==> config.mk <==
export PLATFORM = asap7
export DESIGN_NAME = f2c_mmio_initiator
export DESIGN_NICKNAME = d
export VERILOG_FILES = /design/src/rtl/lotr_pkg.sv /design/src/rtl/f2c_mmio_initiator.sv
export SDC_FILE = /design/constraint.sdc
export NUM_CORES = 1
export LEC_CHECK = 0
export BUFFER_PORTS_ARGS = -buffer_cell BUFx2_ASAP7_75t_R
export CAP_MARGIN = 15
export CORE_ASPECT_RATIO = 2
export CORE_MARGIN = 2.5
export CORE_UTILIZATION = 40
export CORNER = TC
export CTS_BUF_LIST = BUFx8_ASAP7_75t_R BUFx16f_ASAP7_75t_R
export CTS_CLUSTER_SIZE = 12
export DETAILED_ROUTE_END_ITERATION = 8
export GPL_TIMING_DRIVEN = 0
export HOLD_SLACK_MARGIN = 10.0
export PLACE_DENSITY = 0.7
export SETUP_SLACK_MARGIN = 50.0
export SLEW_MARGIN = 20
export SYNTH_ARGS = -nofsm -noshare
export SYNTH_HDL_FRONTEND = slang
export SYNTH_SLANG_ARGS = --single-unit
==> constraint.sdc <==
# times in ps, capacitances in fF
create_clock -name QClk -period 836 [get_ports QClk]
set_clock_uncertainty 5 [all_clocks]
set_input_delay 167.2 -clock QClk [delete_from_list [all_inputs] [get_ports QClk]]
set_output_delay 167.2 -clock QClk [all_outputs]
set_load 0.5 [all_outputs]
==> src/rtl/lotr_pkg.sv <==
// Shared opcode and state types for the F2C MMIO path.
// Opcode encodings are fixed by the fabric and must match the responder side.
package lotr_pkg;

   typedef enum logic [1:0] {
      RD     = 2'd0,
      WR     = 2'd1,
      RD_RSP = 2'd2
   } t_opcode;

   typedef enum logic [1:0] {
      IDLE     = 2'd0,
      REQ      = 2'd1,
      WAIT_RSP = 2'd2,
      RSP      = 2'd3
   } t_f2c_init_state;

   localparam int F2C_INIT_TIMEOUT_DEF = 16;

endpackage

==> src/rtl/f2c_mmio_initiator.sv <==
// Single-outstanding F2C MMIO requester: request issued 1 cycle after core handshake, response to core 1 cycle after match.
// Core is stalled (CoreReqReadyQ500H=0) from acceptance until its response is taken; timeouts and stray responses are counted.
module f2c_mmio_initiator
   import lotr_pkg::*;
#(
   parameter int TIMEOUT_CYC = F2C_INIT_TIMEOUT_DEF,
   parameter int CNT_W       = 8
) (
   input  logic              QClk,
   input  logic              RstQnnnL,
   input  logic              CoreReqValidQ500H,
   output logic              CoreReqReadyQ500H,
   input  logic              CoreReqWrQ500H,
   input  logic [31:0]       CoreReqAddressQ500H,
   input  logic [31:0]       CoreReqDataQ500H,
   output logic              CoreRspValidQ501H,
   input  logic              CoreRspReadyQ501H,
   output logic [31:0]       CoreRspDataQ501H,
   output logic              CoreRspErrQ501H,
   output logic              F2C_ReqValidQ502H,
   output t_opcode           F2C_ReqOpcodeQ502H,
   output logic [31:0]       F2C_ReqAddressQ502H,
   output logic [31:0]       F2C_ReqDataQ502H,
   input  logic              F2C_RspValidQ500H,
   input  t_opcode           F2C_RspOpcodeQ500H,
   input  logic [31:0]       F2C_RspAddressQ500H,
   input  logic [31:0]       F2C_RspDataQ500H,
   output logic              Busy,
   output logic [CNT_W-1:0]  TimeoutCnt,
   output logic [CNT_W-1:0]  StrayRspCnt
);

   localparam logic [CNT_W-1:0] TIMEOUT_LAST = CNT_W'(TIMEOUT_CYC - 1);

   t_f2c_init_state  state;
   logic             wr_q;
   logic [31:0]      addr_q;
   logic [CNT_W-1:0] timer;

   logic             rsp_match;
   logic             rsp_consumed;
   logic             timeout_hit;
   logic             stray_rsp;

   function automatic logic [CNT_W-1:0] sat_inc(input logic [CNT_W-1:0] v);
      return (&v) ? v : v + CNT_W'(1);
   endfunction

   // Stores are also acknowledged with RD_RSP, so the opcode check is the same for both.
   assign rsp_match    = F2C_RspValidQ500H && (F2C_RspOpcodeQ500H == RD_RSP) &&
                         (F2C_RspAddressQ500H == addr_q);
   assign rsp_consumed = (state == WAIT_RSP) && rsp_match;
   assign timeout_hit  = (state == WAIT_RSP) && !rsp_match && (timer == TIMEOUT_LAST);
   assign stray_rsp    = F2C_RspValidQ500H && !rsp_consumed;

   always_ff @(posedge QClk or negedge RstQnnnL) begin
      if (!RstQnnnL) begin
         state               <= IDLE;
         wr_q                <= 1'b0;
         addr_q              <= '0;
         timer               <= '0;
         CoreReqReadyQ500H   <= 1'b1;
         CoreRspValidQ501H   <= 1'b0;
         CoreRspDataQ501H    <= '0;
         CoreRspErrQ501H     <= 1'b0;
         F2C_ReqValidQ502H   <= 1'b0;
         F2C_ReqOpcodeQ502H  <= RD;
         F2C_ReqAddressQ502H <= '0;
         F2C_ReqDataQ502H    <= '0;
         Busy                <= 1'b0;
      end else begin
         case (state)
            IDLE: begin
               if (CoreReqValidQ500H) begin
                  wr_q                <= CoreReqWrQ500H;
                  addr_q              <= CoreReqAddressQ500H;
                  F2C_ReqValidQ502H   <= 1'b1;
                  F2C_ReqOpcodeQ502H  <= CoreReqWrQ500H ? WR : RD;
                  F2C_ReqAddressQ502H <= CoreReqAddressQ500H;
                  F2C_ReqDataQ502H    <= CoreReqWrQ500H ? CoreReqDataQ500H : 32'h0;
                  CoreReqReadyQ500H   <= 1'b0;
                  Busy                <= 1'b1;
                  state               <= REQ;
               end
            end
            REQ: begin
               F2C_ReqValidQ502H   <= 1'b0;
               F2C_ReqOpcodeQ502H  <= RD;
               F2C_ReqAddressQ502H <= '0;
               F2C_ReqDataQ502H    <= '0;
               timer               <= '0;
               state               <= WAIT_RSP;
            end
            WAIT_RSP: begin
               timer <= timer + CNT_W'(1);
               // A match on the last timer cycle takes priority over the timeout.
               if (rsp_match) begin
                  CoreRspValidQ501H <= 1'b1;
                  CoreRspDataQ501H  <= wr_q ? 32'h0 : F2C_RspDataQ500H;
                  CoreRspErrQ501H   <= 1'b0;
                  state             <= RSP;
               end else if (timer == TIMEOUT_LAST) begin
                  CoreRspValidQ501H <= 1'b1;
                  CoreRspDataQ501H  <= 32'h0;
                  CoreRspErrQ501H   <= 1'b1;
                  state             <= RSP;
               end
            end
            RSP: begin
               if (CoreRspReadyQ501H) begin
                  CoreRspValidQ501H <= 1'b0;
                  CoreRspDataQ501H  <= 32'h0;
                  CoreRspErrQ501H   <= 1'b0;
                  CoreReqReadyQ500H <= 1'b1;
                  Busy              <= 1'b0;
                  state             <= IDLE;
               end
            end
            default: begin
               state <= IDLE;
            end
         endcase
      end
   end

   always_ff @(posedge QClk or negedge RstQnnnL) begin
      if (!RstQnnnL) begin
         TimeoutCnt  <= '0;
         StrayRspCnt <= '0;
      end else begin
         if (timeout_hit) TimeoutCnt  <= sat_inc(TimeoutCnt);
         if (stray_rsp)   StrayRspCnt <= sat_inc(StrayRspCnt);
      end
   end

endmodule

==> results.yml <==
timing:
  worstMarginPinSlew_ps: 127
  slew_headroom: 0.604
  unrepaired_setup_endpoints_after_global_routing: "no"
  final_min_period_over_clock_period: 0.503
  report.final.slew_viol_count: 0
  fin_tns_setup_ps: 0
  fmax_mhz: 2380
  setup_failing_eps_final: 0
  timing.final.crit_period_ps: 420
  finalHoldViolations: 0
layout:
  share_of_layout_cells_above_drive_strength_1: 0.318
  antennaDiodeCount: 0
  layoutNonFillerInstCount: 1340
  n_fill_cell: 1455
  total_number_of_nets_in_the_final_design: 1291
  area_overhead_of_the_layout_relative_to_synthesis_pct: 35.0
  post-route-util: 0.549
grt:
  vias_in_the_first_global_route: 7964
  groute.usage.overall: 0.0763
  maximum_number_of_pins_on_one_net_before_global_route_repair: 65
  globalRoute.totalOverflow: 0
  grt_first_pass_wirelength_um: 4510
cts:
  clock_tree_from_tritoncts: "done"
  cts.repair_timing.setup_buffer_count: 0
  numCtsBuffers: 17
  root_buffer: "BUFx8_ASAP7_75t_R"
  hold_buffer_count_at_cts: 0
  cts.clk_slew.worst_paths_ps: 13
  clkSinkCount: 161
  post_cts_resize_count: 0
  clock_tree.htree_level_count: 4
  cts-root-to-sink-buffers: 2
  insertion_delay_ps: 80
worst_setup_path:
  worst_setup_path_end_kind: "register"
  timing.critical_path.mode_cell: "OR5x1_ASAP7_75t_R"
  cp_data_required_time_ps: 882
  critical_path_cell_sequence: "BUFx2 > XNOR2x1 > OR5x1 > OR5x1 > OR5x1 > BUFx3 > BUFx3 > OR4x1 > OAI21x1"
  cpPeakStageDelay_ps: 57
  worst_setup_start_kind: "input port"
  crit_path_top_delay_cell: "OR5x1_ASAP7_75t_R"
  critPathMaxFanout: 10
  criticalPathCategory: "in -> reg"
  worst_ep_arrival_time_ps: 467
run_status:
  status: "finished, final reports clean"
floorplan:
  placeableCoreArea_sq_um: 272
  chipHeight_um: 28.5
  floorplan.io_pins: 255
  die_w_um: 16.8
  placementRows: 86
  die_area_sq_um: 478
  floorplan.initialDensity: 0.407
route:
  wl_m2_um: 901
  dr.pass1.iters: 4
  avgRoutedWirePerCell_um: 2.21
  routed_wirelength_um: 2970
  dr_total_vias: 8028
  drt_iter0_drcs: 155
  route.m4.wl_um: 474
  detail_route.drc_violations: 0
  m3_wirelength_um: 1370
  post_drt_via_cell_ratio: 5.99
  route.antenna.remaining_nets: 0
pwr:
  power_density_nw_per_um2: 6530
  vdd_ir_drop_max_v: 0.00156
  power_leakage_nw: 107
logic_synthesis:
  count_of_distinct_cell_types_in_the_synthesized_netlist: 28
  synth-warning-count: 1
  synth_area_leaders: "DFFASRHQNx1_ASAP7_75t_R 55%, OAI21x1_ASAP7_75t_R 11%, INVx1_ASAP7_75t_R 6.6%"
  avgSynthCellArea_sq_um: 0.154
  synth-seq-cells: 161
  ys_seq_area_frac: 0.551
  synth_area_sq_um: 111
  syn-instance-count: 721
  synth_area_leader_cell: "DFFASRHQNx1_ASAP7_75t_R"
  synth_top_area_share: 0.551
placed_design:
  gp_congestion: 0.565
  placedCellCount: 1308
  port_buffers: 253
  place_hpwl_um: 2460
flow_run:
  drv.max_cap_violation_count: 0
min_path:
  holdCritPathClass: "reg -> reg"
-- state kept, by name, indices dropped and copies added (netlist names) --
name and cells:
CoreRspDataQ501H 32, F2C_ReqAddressQ502H 32, F2C_ReqDataQ502H 32, addr_q 32
StrayRspCnt 8, TimeoutCnt 8, timer 8, state 2
Busy 1, CoreReqReadyQ500H 1, CoreRspErrQ501H 1, CoreRspValidQ501H 1
F2C_ReqOpcodeQ502H 1, F2C_ReqValidQ502H 1, wr_q 1
-- metrics by stage --
step | area, sq um | hold slack, ps | power (W) | setup slack, ps
5_1_grt | 149 | 52.2 | 0.00102 | 410
3_3_place_gp | 141 | 51.1 | 0.000715 | 247
3_5_place_dp | 142 | 51.4 | 0.000721 | 334
2_1_floorplan | 118 | 49.8 | 0.000605 | 393
4_1_cts | 149 | 51.1 | 0.000986 | 417
6_report | 149 | 50.7 | 0.000975 | 416
-- per-layer routing --
metal	vias to the layer above	track usage	part of all wire
M1	3046	-	-
M2	4322	0.131	0.30
M3	501	0.146	0.46
M4	159	0.0579	0.16
M5	0	0.0438	0.075
M6	0	0	0
M7	-	0	0
-- kinds of logic (layout without fill, tap and decap cells) --
family / count (synthesis) / in the layout / share of synthesized area
xor+xnor: 37 / 37 / 0.0552
other cells: 2 / 162 / 0.000790
compound gates: 175 / 175 / 0.180
buf+inv: 209 / 496 / 0.0959
flops: 161 / 161 / 0.551
simple gates: 137 / 137 / 0.117
-- layout by cell type (no fill, tap or decap), types with 3 or more instances in the layout --
cell type and n:
AND2x2_ASAP7_75t_R 3, AND3x1_ASAP7_75t_R 18, AND4x1_ASAP7_75t_R 5, AO21x1_ASAP7_75t_R 18, AO221x1_ASAP7_75t_R 3, AO32x1_ASAP7_75t_R 34, AOI21x1_ASAP7_75t_R 4, BUFx16f_ASAP7_75t_R 16
BUFx2_ASAP7_75t_R 286, BUFx3_ASAP7_75t_R 4, BUFx6f_ASAP7_75t_R 4, BUFx8_ASAP7_75t_R 6, DFFASRHQNx1_ASAP7_75t_R 161, INVx1_ASAP7_75t_R 169, NAND2x1_ASAP7_75t_R 44, NOR2x1_ASAP7_75t_R 10
OA211x2_ASAP7_75t_R 4, OA21x2_ASAP7_75t_R 8, OAI21x1_ASAP7_75t_R 101, OR2x2_ASAP7_75t_R 5, OR3x1_ASAP7_75t_R 4, OR4x1_ASAP7_75t_R 38, OR5x1_ASAP7_75t_R 8, TIEHIx1_ASAP7_75t_R 161
XNOR2x1_ASAP7_75t_R 12, XNOR2x2_ASAP7_75t_R 25
-- report_power, final --
part / internal (W) / total, W / switching, W
Combinational: 0.000169 / 0.000355 / 0.000186
Clock: 0.000161 / 0.000263 / 0.000103
Sequential: 0.000297 / 0.000357 / 0.0000602
Total: 0.000627 / 0.000975 / 0.000348
-- cell usage after synthesis (all sizes together) --
master and instances:
AND2 3, AND3 18, AND4 5, AND5 2
AO21 18, AO22 1, AO221 3, AO32 34
AOI21 4, BUF 41, DFFASRHQN 161, INV 168
NAND2 44, NOR2 10, OA21 8, OA211 4
OAI21 101, OAI22 2, OR2 5, OR3 4
OR4 38, OR5 8, TIEHI 1, TIELO 1
XNOR2 37
-- final timing paths --
path | slack, ps | to | depth (start not counted) | from
max | 416 | CoreRspDataQ501H[30] | 9 | F2C_RspAddressQ500H[31]
min | 51 | CoreRspDataQ501H[2] | 1 | CoreRspDataQ501H[2]
max reg2reg | 450 | CoreRspDataQ501H[30] | 8 | addr_q[31]
min reg2reg | 51 | CoreRspDataQ501H[2] | 1 | CoreRspDataQ501H[2]
max in group asynchronous | 628 | addr_q[7] | 2 | RstQnnnL
min in group asynchronous | 83 | CoreRspDataQ501H[12] | 1 | RstQnnnL
-- worst max-delay path, delay by kind of cell --
family                 cells  cell delay, ps
AO/OA/AOI/OAI              1              10
XOR/XNOR                   1              23
buffers and inverters      3              74
AND/OR/NAND/NOR            4             188
-- cell type report --
cell class,instances,area [sq um],area share
flip-flops and latches,161,61.0,0.409
inverters,168,7.35,0.0492
clock buffers,22,6.18,0.0414
plain buffers,41,3.27,0.0219
repair buffers,255,19.4,0.130
multi-input cells,349,38.9,0.261
clock inverters,10,1.12,0.00752
well taps,172,5.02,0.0336
tie cells,162,7.09,0.0474
No activity file was read; power rests on OpenSTA's default activity.
